===== src/rtl/instance_id_arbiter_if.sv =====
// Request/grant bundle between requesters (master) and instance_id_arbiter (slave).
// Carries the per-requester request/release vectors and the registered grant outputs.
interface instance_id_arbiter_if #(
    parameter int NUM_REQ  = 4,
    parameter int ID_WIDTH = 32
);
    logic [NUM_REQ-1:0]  req;
    logic [NUM_REQ-1:0]  done;
    logic [NUM_REQ-1:0]  gnt;
    logic                gnt_valid;
    logic [ID_WIDTH-1:0] gnt_id;
    logic [15:0]         grant_cnt;
    logic                timeout;

    modport master (
        output req, done,
        input  gnt, gnt_valid, gnt_id, grant_cnt, timeout
    );

    modport slave (
        input  req, done,
        output gnt, gnt_valid, gnt_id, grant_cnt, timeout
    );
endinterface


===== src/rtl/instance_id_arbiter.sv =====
// Round-robin single-owner arbiter that reports the owner's instance ID.
// Optional grant watchdog enabled by defining INSTANCE_ID_ARBITER_TIMEOUT_EN.
//
// state    | meaning
// ---------+---------------------------------------------------------------
// ST_IDLE  | no owner; grant the first request at/after ptr on next edge
// ST_OWNED | owner holds the resource until DONE, REQ drop or watchdog
module instance_id_arbiter #(
    parameter int                  NUM_REQ        = 4,
    parameter int                  ID_WIDTH       = 32,
    parameter logic [ID_WIDTH-1:0] ID_BASE        = ID_WIDTH'(32'hDEADBEEF),
    parameter int                  TIMEOUT_CYCLES = 255
) (
    input logic                    clk,
    input logic                    resetn,
    instance_id_arbiter_if.slave   bus
);
    localparam int IDX_W = $clog2(NUM_REQ);

    localparam logic [0:0] ST_IDLE  = 1'b0;
    localparam logic [0:0] ST_OWNED = 1'b1;

    logic [0:0]          state;
    logic [IDX_W-1:0]    ptr;
    logic [IDX_W-1:0]    owner;
    logic [NUM_REQ-1:0]  gnt_q;
    logic                gnt_valid_q;
    logic [ID_WIDTH-1:0] gnt_id_q;
    logic [15:0]         grant_cnt_q;

    logic                pick_found;
    logic [IDX_W-1:0]    pick_idx;
    logic                owner_release;
    logic                force_rel;

    function automatic logic [IDX_W-1:0] wrap_add(input logic [IDX_W-1:0] base, input int off);
        int s;
        s = int'(base) + off;
        if (s >= NUM_REQ) s = s - NUM_REQ;
        return IDX_W'(s);
    endfunction

    // Scan from the highest offset down so the nearest request to ptr wins.
    always_comb begin
        pick_found = 1'b0;
        pick_idx   = '0;
        for (int i = NUM_REQ - 1; i >= 0; i--) begin
            if (bus.req[wrap_add(ptr, i)]) begin
                pick_found = 1'b1;
                pick_idx   = wrap_add(ptr, i);
            end
        end
    end

    assign owner_release = bus.done[owner] | ~bus.req[owner];

`ifdef INSTANCE_ID_ARBITER_TIMEOUT_EN
    logic [31:0] wd_cnt;
    logic        timeout_q;

    // A genuine release on the limit cycle wins over the watchdog.
    assign force_rel = (state == ST_OWNED) && !owner_release &&
                       (wd_cnt == 32'(TIMEOUT_CYCLES - 1));

    always_ff @(posedge clk) begin
        if (!resetn) begin
            wd_cnt    <= '0;
            timeout_q <= 1'b0;
        end else begin
            timeout_q <= force_rel;
            if (state == ST_IDLE) wd_cnt <= '0;
            else                  wd_cnt <= wd_cnt + 32'd1;
        end
    end

    assign bus.timeout = timeout_q;
`else
    assign force_rel   = 1'b0;
    assign bus.timeout = 1'b0;
`endif

    always_ff @(posedge clk) begin
        if (!resetn) begin
            state       <= ST_IDLE;
            ptr         <= '0;
            owner       <= '0;
            gnt_q       <= '0;
            gnt_valid_q <= 1'b0;
            gnt_id_q    <= '0;
            grant_cnt_q <= '0;
        end else begin
            case (state)
                ST_IDLE: begin
                    if (pick_found) begin
                        state       <= ST_OWNED;
                        owner       <= pick_idx;
                        gnt_q       <= NUM_REQ'(1) << pick_idx;
                        gnt_valid_q <= 1'b1;
                        gnt_id_q    <= ID_BASE + ID_WIDTH'(pick_idx);
                        grant_cnt_q <= grant_cnt_q + 16'd1;
                    end
                end
                ST_OWNED: begin
                    if (owner_release || force_rel) begin
                        state       <= ST_IDLE;
                        ptr         <= wrap_add(owner, 1);
                        gnt_q       <= '0;
                        gnt_valid_q <= 1'b0;
                        gnt_id_q    <= '0;
                    end
                end
                default: begin
                    state <= ST_IDLE;
                end
            endcase
        end
    end

    assign bus.gnt       = gnt_q;
    assign bus.gnt_valid = gnt_valid_q;
    assign bus.gnt_id    = gnt_id_q;
    assign bus.grant_cnt = grant_cnt_q;
endmodule


===== src/flat_wrapper.sv =====
// flat-port wrapper written by rule: the top's interface ports become plain ports
module instance_id_arbiter_flat 
#(
    parameter int                  NUM_REQ        = 4,
    parameter int                  ID_WIDTH       = 32,
    parameter logic [ID_WIDTH-1:0] ID_BASE        = ID_WIDTH'(32'hDEADBEEF),
    parameter int                  TIMEOUT_CYCLES = 255
)
  (clk, resetn, bus_req, bus_done, bus_gnt, bus_gnt_valid, bus_gnt_id, bus_grant_cnt, bus_timeout);
  instance_id_arbiter_if #(.NUM_REQ(NUM_REQ), .ID_WIDTH(ID_WIDTH)) bus_i ();
  input logic clk;
  input logic resetn;
  input wire logic [$bits(bus_i.req)-1:0] bus_req;
  input wire logic [$bits(bus_i.done)-1:0] bus_done;
  output wire logic [$bits(bus_i.gnt)-1:0] bus_gnt;
  output wire logic [$bits(bus_i.gnt_valid)-1:0] bus_gnt_valid;
  output wire logic [$bits(bus_i.gnt_id)-1:0] bus_gnt_id;
  output wire logic [$bits(bus_i.grant_cnt)-1:0] bus_grant_cnt;
  output wire logic [$bits(bus_i.timeout)-1:0] bus_timeout;
  assign bus_i.req = bus_req;
  assign bus_i.done = bus_done;
  assign bus_gnt = bus_i.gnt;
  assign bus_gnt_valid = bus_i.gnt_valid;
  assign bus_gnt_id = bus_i.gnt_id;
  assign bus_grant_cnt = bus_i.grant_cnt;
  assign bus_timeout = bus_i.timeout;
  instance_id_arbiter #(.NUM_REQ(NUM_REQ), .ID_WIDTH(ID_WIDTH), .ID_BASE(ID_BASE), .TIMEOUT_CYCLES(TIMEOUT_CYCLES)) u_core (.clk(clk), .resetn(resetn), .bus(bus_i));
endmodule

===== config.mk =====
export PLATFORM = ihp-sg13g2
export DESIGN_NAME = instance_id_arbiter_flat
export DESIGN_NICKNAME = d
export VERILOG_FILES = /design/src/rtl/instance_id_arbiter_if.sv /design/src/rtl/instance_id_arbiter.sv /design/src/flat_wrapper.sv
export SDC_FILE = /design/constraint.sdc
export NUM_CORES = 1
export LEC_CHECK = 0
export ABC_AREA = 0
export BUFFER_PORTS_ARGS = -buffer_cell sg13g2_buf_2
export CELL_PAD_IN_SITES_DETAIL_PLACEMENT = 1
export CELL_PAD_IN_SITES_GLOBAL_PLACEMENT = 2
export CORE_ASPECT_RATIO = 1.25
export CORE_MARGIN = 24
export CORE_UTILIZATION = 34
export DETAILED_ROUTE_END_ITERATION = 16
export GPL_TIMING_DRIVEN = 0
export PLACE_DENSITY = 0.83
export SETUP_SLACK_MARGIN = 0.05
export SYNTH_ARGS = -nofsm -noshare
export SYNTH_HDL_FRONTEND = slang
export SYNTH_SLANG_ARGS = --single-unit

===== constraint.sdc =====
create_clock -name clk -period 2 [get_ports clk]
set_clock_uncertainty 0.15 [all_clocks]
set_input_delay 0.2 -clock clk [delete_from_list [all_inputs] [get_ports clk]]
set_output_delay 0.2 -clock clk [all_outputs]
set_load 0.05 [all_outputs]

==> impl_metrics.csv, run 1 <==
group,metric,value,unit
critical_path,critPathKind,"flop to flop",
critical_path,setup.worst_path.end_class,"flop",
yosys,synthesis.instances,188,
sta,grt_setup_unrepaired,"no",
place,buffer_ports.inserted,54,
detailed_routing,route.detailed.vias_per_inst,4.92,
floorplanning,horiz_die_dim,132,um
place,dpl-instance-area,3820,um2
yosys,synth_flop_cell,"sg13g2_dfrbpq_1",
clock_network,cts_max_path_buffers,2,
sta,final_period_minus_worst_setup_slack,1.36,ns
clock_network,clock_latency_on_the_worst_skew_pair,0.22,ns
detailed_routing,antenna_left,0,
detailed_routing,detailedRoute.firstPassIterationCount,4,
floorplanning,io-pin-count,64,
critical_path,startpoint_type,"flop",
layout,final-instance-count-excl-fill,298,
floorplanning,dieArea,20200,um2
critical_path,path_max_fanout,8,
layout,layout.cell_area.non_filler,3970,um2
detailed_routing,drc,0,
layout,area.growth.synth_to_final,31.8,%
clock_network,sinks_on_the_clock_net,29,
critical_path,worstPathRequired,1.96,ns
grt,grt.total_usage,4.89,%
sta,worst_slew_pin_slew,0.318,ns
floorplanning,chipHeight,153,um
floorplanning,fp.coreArea,8570,um2
pwr,power.ir.vdd_worst,0.00249,V
layout,final_nets,307,
yosys,synth_sequential_area_ratio,47.2,%
yosys,syn_avg_cell_area,16.0,um2
clock_network,tritoncts_clock_tree,"built",
detailed_routing,detail_route.wl_per_cell,23.3,um
flow_run,max_cap_viol,0,
yosys,syn-cell-area,3010,um2
critical_path,rrSetupSlack,0.64,ns
place,placed_cells,286,
detailed_routing,vias,1467,
yosys,ys_warn_count,1,
layout,final_core_util,46.3,%
clock_network,cts_post_setup_buffers_inserted,0,
clock_network,cts_inserted_buffers,9,
floorplanning,placement_rows,27,
sta,fin_tns_setup,0,ns
sta,layout_worst_path_cycle_share,67.8,%
floorplanning,initial_core_util,35.1,%
critical_path,cp.arrival,1.31,ns
pwr,total_leakage_power,276,nW
yosys,yosys_register_bits,29,
clock_network,htreeDepth,3,
sta,hold_viol_final,0,
grt,first_global_vias,1631,
clock_network,path_clk_slew,0.04,ns
sta,timing.fmax,738,MHz
detailed_routing,drt-initial-drc-count,63,
clock_network,cts.root.buffer_cell,"sg13g2_buf_4",
place,routabilityCongestion,0.552,
grt,antenna_found_initial,0,
sta,final-setup-viol-count,0,
layout,antennaDiodeCount,0,
floorplanning,num_tap_cells,0,
grt,grt_first_pass_wirelength,10.7,mm
sta,finalMaxSlewViolations,0,
grt,sum_of_overflow_across_all_layers_after_global_routing,0,
sta,drv_fanout,0,
yosys,yosys.cell_types.count,32,
sta,relSlewSlack,87.3,%
grt,largest_net_degree_at_the_start_of_global_routing,9,
layout,layout_cell_share_with_drive_strength_beyond_1,23.5,%
clock_network,ctsResizeCount,0,
pwr,power.density,369,nW/um2
clock_network,cts_hold_buf,0,
outcome,outcome,"finished clean",
detailed_routing,detail_route.wirelength,6.93,mm
place,hpwlAfterDp,5.63,mm
min_path,hold_class,"input pin to flop",
-- Yosys cell counts (2+ instances only) --
| cell | number | area share (%) |
|---|---|---|
| sg13g2_o21ai_1 | 2 | 0.60 |
| sg13g2_nand2_1 | 10 | 2.4 |
| sg13g2_nand2b_2 | 2 | 0.96 |
| sg13g2_a21o_1 | 7 | 3.0 |
| sg13g2_dfrbpq_1 | 29 | 47 |
| sg13g2_nand2b_1 | 2 | 0.60 |
| sg13g2_nand4_1 | 4 | 1.4 |
| sg13g2_xnor2_1 | 16 | 7.7 |
| sg13g2_and2_1 | 23 | 6.9 |
| sg13g2_and4_1 | 3 | 1.4 |
| sg13g2_nor3_1 | 4 | 1.2 |
| sg13g2_nor2b_1 | 9 | 2.7 |
| sg13g2_inv_1 | 7 | 1.3 |
| sg13g2_a221oi_1 | 2 | 0.96 |
| sg13g2_nor3_2 | 2 | 1.1 |
| sg13g2_nor2_1 | 4 | 0.96 |
| sg13g2_buf_1 | 33 | 8.0 |
| sg13g2_nand3_1 | 9 | 2.7 |
| sg13g2_or3_1 | 2 | 0.84 |
| sg13g2_a21oi_1 | 6 | 1.8 |
-- final cells by class --
cell class              instances  area (um2)
plain buffers                  34         263
clock buffers                   9         131
clock inverters                 3        16.3
fillers                       645        4610
inverters                       7        38.1
multi-input cells             116        1270
flip-flops and latches         29        1420
tie cells                      37         269
repair buffers                 63         555
-- cell families after synthesis --
group           Yosys count  share of synthesized area, %
xor+xnor                 17                          8.20
flops                    29                          47.2
other cells               2                         0.482
compound gates           18                          6.69
simple gates             79                          25.6
mux                       2                          1.87
buf+inv                  41                          10.0
-- final timing paths --
check,from,end,cells past startpoint
hold reg to reg,u_core.bus.gnt[3],u_core.bus.gnt[3],1
setup / recovery,u_core.state,u_core.bus.grant_cnt[7],6
hold / removal,resetn,u_core.ptr[0],2
setup reg to reg,u_core.state,u_core.bus.grant_cnt[7],6
-- layer usage --
metal	global-route usage [%]	wire [um]	up-vias	share of wire, %
Metal3	7.73	3180	7	46
Metal5	0	0	-	0
Metal4	0	16	0	0.23
Metal1	-	-	805	-
Metal2	12.3	3740	655	54
-- layout by cell type, fill, tap and decap left out, drive strengths merged --
cell	instances
or2	1
and4	3
xor2	1
tielo	8
and3	2
a22oi	1
nor2b	9
nor4	2
or3	2
inv	10
o21ai	2
nor2	4
a21oi	6
mux2	1
dfrbpq	29
buf	106
tiehi	29
mux4	1
nand3	9
nand4	4
nand2b	4
nor3	6
a21o	7
nand2	10
xnor2	16
a221oi	2
and2	23
-- power by group --
part	internal [W]	total [W]	switching (W)
logic	0.000101	0.000315	0.000214
registers	0.000822	0.000837	0.0000151
clock network	0.000168	0.000310	0.000141
total	0.00109	0.00146	0.000371
-- registers in the layout (all words and copies together), names as in the netlist --
name	count
u_core.ptr	2
u_core.state	1
u_core.bus.gnt_id	5
u_core.bus.gnt	3
u_core.owner	2
u_core.bus.grant_cnt	16
-- critical path, stage by stage, from the launching register on --
cell and delay [ns]:
sg13g2_dfrbpq_1 0.23, sg13g2_nand2b_2 0.15, sg13g2_nor3_2 0.12, sg13g2_buf_1 0.21
sg13g2_nand4_1 0.18, sg13g2_xnor2_1 0.10, sg13g2_and2_1 0.10
-- stage by stage --
stage               total power, W  hold slack, ns  setup WS, ns
floorplan                  0.00107           0.143         0.675
global placement           0.00115           0.149         0.626
detailed placement         0.00116           0.152         0.422
CTS                        0.00148          0.0220         0.632
global route               0.00153          0.0166         0.483
finish                     0.00146          0.0201         0.644
(Power assumes the default switching activity.)
==> run 2, diff against run 1 <==
Settings changed: CORE_UTILIZATION 34 to 32, PLACE_DENSITY 0.83 to 0.79.
Clock period 2 ns to 1.4 ns, I/O delays scaled along.
==> run 2 against run 1 <==
  * Final area up 1.9%
  * Final cell count up 2.0%
  * Setup slack worse by 0.50 ns
  * Via count down 4.7%
  * Critical path depth unchanged
  * Die area up 4.1%
  * Non-clock buffer count up 6
  * Sequential power up 43%
  * Combinational power up 44%
  * Hold slack better by 0.10 ns
==> impl_metrics.csv, run 2 (synthesized netlist as in run 1, its figures left out) <==
group,metric,value,unit
floorplanning,dieArea,21100,um2
min_path,hold_class,"input pin to flop",
clock_network,path_clk_slew,0.04,ns
critical_path,worst_r2r_endpoint,"u_core.bus.grant_cnt[15]",
floorplanning,io-pin-count,64,
sta,final-setup-viol-count,0,
critical_path,worst_setup_path_endpoint,"u_core.bus.grant_cnt[15]",
clock_network,sinks_on_the_clock_net,29,
floorplanning,placement_rows,28,
layout,largest_register_ffs,16,
detailed_routing,route.detailed.vias_per_inst,4.60,
layout,final_nets,313,
layout,layout_cell_share_with_drive_strength_beyond_1,24.3,%
clock_network,htreeDepth,3,
critical_path,setup.worst_path.end_class,"flop",
clock_network,cts.root.buffer_cell,"sg13g2_buf_4",
critical_path,rr_worst_depth,6,
pwr,power.ir.vdd_worst,0.00567,V
layout,final_common_cell,"sg13g2_buf_2",
detailed_routing,detail_route.wl_per_cell,22.1,um
grt,grt.total_usage,4.64,%
critical_path,critPathKind,"flop to flop",
place,dpl-instance-area,3810,um2
sta,layout_worst_path_cycle_share,89.9,%
grt,grt_first_pass_wirelength,10.1,mm
grt,largest_net_degree_at_the_start_of_global_routing,9,
detailed_routing,routed-wl-metal3,2.52,mm
sta,worst_slew_pin_slew,0.207,ns
pwr,total_leakage_power,304,nW
sta,drv_fanout,0,
flow_run,max_cap_viol,0,
grt,antenna_found_initial,0,
sta,grt_setup_unrepaired,"no",
pwr,p_switching,0.000536,W
detailed_routing,vias,1398,
outcome,outcome,"finished clean",
sta,hold_viol_final,0,
place,buffer_ports.inserted,54,
clock_network,cts_inserted_buffers,9,
place,routabilityCongestion,0.509,
critical_path,path_max_fanout,5,
floorplanning,horiz_die_dim,135,um
layout,layout.cell_area.non_filler,4040,um2
pwr,netSwitchingFraction,25.5,%
floorplanning,initial_core_util,32.9,%
grt,sum_of_overflow_across_all_layers_after_global_routing,0,
layout,area.growth.synth_to_final,34.2,%
clock_network,cts_max_path_buffers,2,
pwr,finalPower,0.00210,W
detailed_routing,detailedRoute.firstPassIterationCount,4,
critical_path,startpoint_type,"flop",
detailed_routing,detailroute.wirelength.metal4,59,um
layout,antennaDiodeCount,0,
min_path,hold_path_depth,5,
sta,timing.fmax,795,MHz
critical_path,cp.arrival,1.21,ns
critical_path,rrSetupSlack,0.14,ns
pwr,p_clk_share,21.5,%
clock_network,tritoncts_clock_tree,"built",
sta,finalMaxSlewViolations,0,
pwr,p_int,0.00156,W
pwr,power.density,520,nW/um2
detailed_routing,drc,0,
place,hpwlAfterDp,5.62,mm
layout,layout_common_cells,"sg13g2_buf_2, sg13g2_buf_1, sg13g2_dfrbpq_1, sg13g2_tiehi, sg13g2_and2_1",
detailed_routing,antenna_left,0,
critical_path,first_element_of_the_critical_path,"u_core.bus.grant_cnt[4]",
detailed_routing,drt-metal2-wl,4.14,mm
detailed_routing,detail_route.wirelength,6.72,mm
grt,first_global_vias,1503,
clock_network,clock_latency_on_the_worst_skew_pair,0.22,ns
pwr,power.share.combinational,21.6,%
sta,relSlewSlack,91.8,%
sta,final_period_minus_worst_setup_slack,1.26,ns
pwr,sequential_power_share,56.9,%
sta,final_layout_worst_hold_slack,0.120,ns
critical_path,worstPathRequired,1.35,ns
detailed_routing,drt-initial-drc-count,86,
floorplanning,chipHeight,156,um
floorplanning,fp.coreArea,9140,um2
critical_path,regToRegStartpoint,"u_core.bus.grant_cnt[4]",
floorplanning,num_tap_cells,0,
## run 2: changes by cell type in the layout (fill, tap and decap cells not counted)
cell                  before  now
sg13g2_buf_1              42   44
sg13g2_buf_2              54   56
sg13g2_buf_4               9   10
sg13g2_dlygate4sd3_1       0    1
sg13g2_nor4_1              1    0
sg13g2_nor4_2              1    2
## run 2: cell type report
class                      count  area [um2]
buffer                        34         263
clock buffer                   9         131
clock inverter                 3        16.3
fill                         692        5100
inverter                       7        38.1
multi-input combinational    116        1280
sequential                    29        1420
tie                           37         269
timing repair buffer          69         619
## run 2: worst min path at each step
stage	start	endpoint	slack, ns
6_report	bus_done[0]	u_core.ptr[0]	0.12
3_5_place_dp	u_core.bus.gnt[3]	u_core.bus.gnt[3]	0.15
3_3_place_gp	u_core.bus.gnt[3]	u_core.bus.gnt[3]	0.15
2_1_floorplan	u_core.ptr[0]	u_core.ptr[0]	0.14
5_1_grt	bus_done[2]	u_core.ptr[0]	0.13
4_1_cts	bus_done[0]	u_core.ptr[0]	0.11
## run 2: worst max-delay path, cell delays in order, from the launching register on
cell and delay [ns]:
sg13g2_dfrbpq_1 0.24, sg13g2_nand4_1 0.14, sg13g2_buf_2 0.12, sg13g2_nor3_1 0.16
sg13g2_nand3_1 0.14, sg13g2_xnor2_1 0.09, sg13g2_and2_1 0.10
## run 2: power groups by stage
stage	clock, W	combinational, W	sequential, W
4_1_cts	0.000470	0.000455	0.00120
3_5_place_dp	0	0.000451	0.00121
2_1_floorplan	0	0.000270	0.00126
3_3_place_gp	0	0.000435	0.00122
5_1_grt	0.000517	0.000487	0.00120
6_report	0.000451	0.000453	0.00120
## run 2: stage by stage
stage	TNS [ns]	worst slack, ns	cells	util (%)
2_1_floorplan	0	0.0746	223	-
3_3_place_gp	0	0.0760	277	41.1
3_5_place_dp	-0.426	-0.0859	285	41.7
4_1_cts	0	0.0548	298	43.6
5_1_grt	0	0.0185	304	44.2
6_report	0	0.142	304	44.2
## run 2: timing repair
action | CTS | global route
hold buffers | 1 | 0
pin swaps | 0 | 2
gates resized for setup | 1 | 3
hold endpoints to repair | 1 | 0
setup buffers | 0 | 6
setup endpoints to repair | 1 | 12
## run 2: routing by layer
metal   track usage (%)  part of all wire [%]  up-vias
Metal3             6.46                    38        7
Metal1                -                     -      814
Metal5                0                     0        -
Metal4                0                  0.88        0
Metal2             12.8                    62      577
==> run 3, diff against run 2 <==
Settings changed: CORE_ASPECT_RATIO 1.25 to unset.
==> run 3 against run 2 <==
  * Fmax down 0.70%
  * First-iteration DRC count down 28%
  * Sequential share of layout area about the same
  * Via count up 1.1%
  * Critical path type unchanged
  * Largest cell class unchanged
==> impl_metrics.csv, run 3 (synthesized netlist as in run 1, its figures left out) <==
group,metric,value,unit
grt,first_global_vias,1568,
grt,grt.total_usage,4.66,%
clock_network,htreeDepth,3,
layout,layout_cell_share_with_drive_strength_beyond_1,24.0,%
min_path,hold_class,"input pin to flop",
pwr,p_int,0.00156,W
layout,final_core_util,44.1,%
floorplanning,io-pin-count,64,
pwr,p_switching,0.000534,W
pwr,sequential_power_share,57.1,%
place,placed_cells,286,
critical_path,setup.worst_path.end_class,"flop",
critical_path,regToRegStartpoint,"u_core.state",
grt,grt_first_pass_wirelength,10.8,mm
outcome,outcome,"finished clean",
grt,sum_of_overflow_across_all_layers_after_global_routing,0,
flow_run,max_cap_viol,0,
layout,final-instance-count-excl-fill,304,
layout,largest_register_ffs,16,
layout,final_nets,313,
layout,area.growth.synth_to_final,34.2,%
layout,antennaDiodeCount,0,
layout,final_common_cell,"sg13g2_buf_2",
layout,final.fill_count,689,
clock_network,clock_latency_on_the_worst_skew_pair,0.22,ns
clock_network,cts_inserted_buffers,9,
sta,relSlewSlack,92.1,%
sta,worst_slew_pin_slew,0.199,ns
sta,final-setup-viol-count,0,
critical_path,startpoint_type,"flop",
detailed_routing,drc,0,
floorplanning,initial_core_util,32.9,%
sta,finalMaxSlewViolations,0,
grt,grt_util_metal4,0,%
detailed_routing,antenna_left,0,
critical_path,rr_worst_depth,6,
sta,layout_worst_path_cycle_share,90.5,%
pwr,netSwitchingFraction,25.5,%
critical_path,worstPathRequired,1.35,ns
critical_path,first_element_of_the_critical_path,"u_core.state",
place,buffer_ports.inserted,54,
floorplanning,chipHeight,145,um
grt,gr-usage-metal3,7.21,%
floorplanning,num_tap_cells,0,
sta,hold_viol_final,0,
critical_path,cp.arrival,1.22,ns
clock_network,sinks_on_the_clock_net,29,
pwr,power.density,519,nW/um2
pwr,power.share.combinational,21.6,%
place,dpl-instance-area,3820,um2
sta,final_period_minus_worst_setup_slack,1.27,ns
layout,layout_common_cells,"sg13g2_buf_2, sg13g2_buf_1, sg13g2_dfrbpq_1, sg13g2_tiehi, sg13g2_and2_1",
grt,largest_net_degree_at_the_start_of_global_routing,9,
sta,final_layout_worst_hold_slack,0.0968,ns
sta,drv_fanout,0,
pwr,p_clk_share,21.4,%
detailed_routing,detail_route.wirelength,6.98,mm
clock_network,cts_max_path_buffers,2,
floorplanning,placement_rows,25,
pwr,total_leakage_power,308,nW
detailed_routing,detail_route.wl_per_cell,22.9,um
sta,grt_setup_unrepaired,"no",
layout,layout.cell_area.non_filler,4040,um2
critical_path,path_max_fanout,8,
sta,timing.fmax,789,MHz
critical_path,rrSetupSlack,0.13,ns
clock_network,tritoncts_clock_tree,"built",
clock_network,cts.root.buffer_cell,"sg13g2_buf_4",
detailed_routing,route.detailed.vias_per_inst,4.65,
place,hpwlAfterDp,5.66,mm
detailed_routing,drt-initial-drc-count,62,
grt,grt.metal2_usage,12.0,%
grt,busiest_metal_layer_after_global_routing,"Metal2",
pwr,power.ir.vdd_worst,0.00335,V
critical_path,critPathKind,"flop to flop",
clock_network,path_clk_slew,0.04,ns
floorplanning,horiz_die_dim,145,um
floorplanning,fp.coreArea,9160,um2
place,routabilityCongestion,0.563,
detailed_routing,detailedRoute.firstPassIterationCount,4,
detailed_routing,vias,1414,
critical_path,worst_r2r_endpoint,"u_core.bus.grant_cnt[7]",
grt,antenna_found_initial,0,
critical_path,worst_setup_path_endpoint,"u_core.bus.grant_cnt[7]",
floorplanning,dieArea,21000,um2
==> run 3: cell types whose count changed in the layout (fill, tap and decap cells not counted) <==
cell,before,now
sg13g2_buf_2,56,55
sg13g2_buf_1,44,45
==> run 3: worst max-delay path: stages (launching register included) <==
cell             delay, ns
sg13g2_dfrbpq_1       0.23
sg13g2_nand2b_2       0.16
sg13g2_nor3_2         0.11
sg13g2_buf_2          0.16
sg13g2_nand4_1        0.15
sg13g2_xnor2_1        0.10
sg13g2_and2_1         0.10
==> run 3: area by class of cell <==
class / count / area (um2) / share of cell area, %
Buffer: 34 / 263 / 6.51
Clock buffer: 9 / 131 / 3.23
Clock inverter: 3 / 16.3 / 0.404
Inverter: 7 / 38.1 / 0.943
Multi-Input combinational cell: 116 / 1280 / 31.8
Sequential cell: 29 / 1420 / 35.2
Tie cell: 37 / 269 / 6.65
Timing Repair Buffer: 69 / 617 / 15.3
==> run 3: metrics by stage <==
step	setup slack (ns)	power [W]	setup TNS, ns
after floorplan	0.0746	0.00153	0
after global placement	0.0702	0.00165	0
after detailed placement	-0.120	0.00166	-0.695
after CTS	0.0534	0.00212	0
after global routing	0.0424	0.00220	0
final	0.133	0.00210	0
==> run 3: power groups by stage <==
stage,logic (W),clock network (W),registers (W)
final,0.000452,0.000448,0.00120
after global routing,0.000489,0.000511,0.00120
after detailed placement,0.000452,0,0.00121
after CTS,0.000455,0.000465,0.00120
after global placement,0.000435,0,0.00122
after floorplan,0.000270,0,0.00126
==> run 3: timing repair <==
action                                  4_1_cts  5_1_grt
setup buffers                                 0        5
endpoints found under the setup margin        0       15
gates resized for setup                       0        2
hold endpoints to repair                      1        0
hold buffers                                  1        0
==> run 3: layer usage <==
metal | part of all wire (%) | routed length (um) | up-vias
Metal4 | 0.23 | 16 | 0
Metal2 | 55 | 3820 | 594
Metal3 | 45 | 3140 | 4
Metal5 | 0 | 0 | -
Metal1 | - | - | 816
==> run 3: worst min-delay path by stage <==
stage | start | to | slack, ns | depth (start not counted)
5_1_grt | bus_done[0] | u_core.ptr[0] | 0.12 | 5
3_3_place_gp | u_core.bus.gnt[2] | u_core.bus.gnt[2] | 0.15 | 1
3_5_place_dp | u_core.bus.gnt[2] | u_core.bus.gnt[2] | 0.15 | 1
4_1_cts | bus_done[0] | u_core.ptr[0] | 0.1 | 5
6_report | bus_done[0] | u_core.ptr[0] | 0.1 | 5
2_1_floorplan | u_core.ptr[0] | u_core.ptr[0] | 0.14 | 2
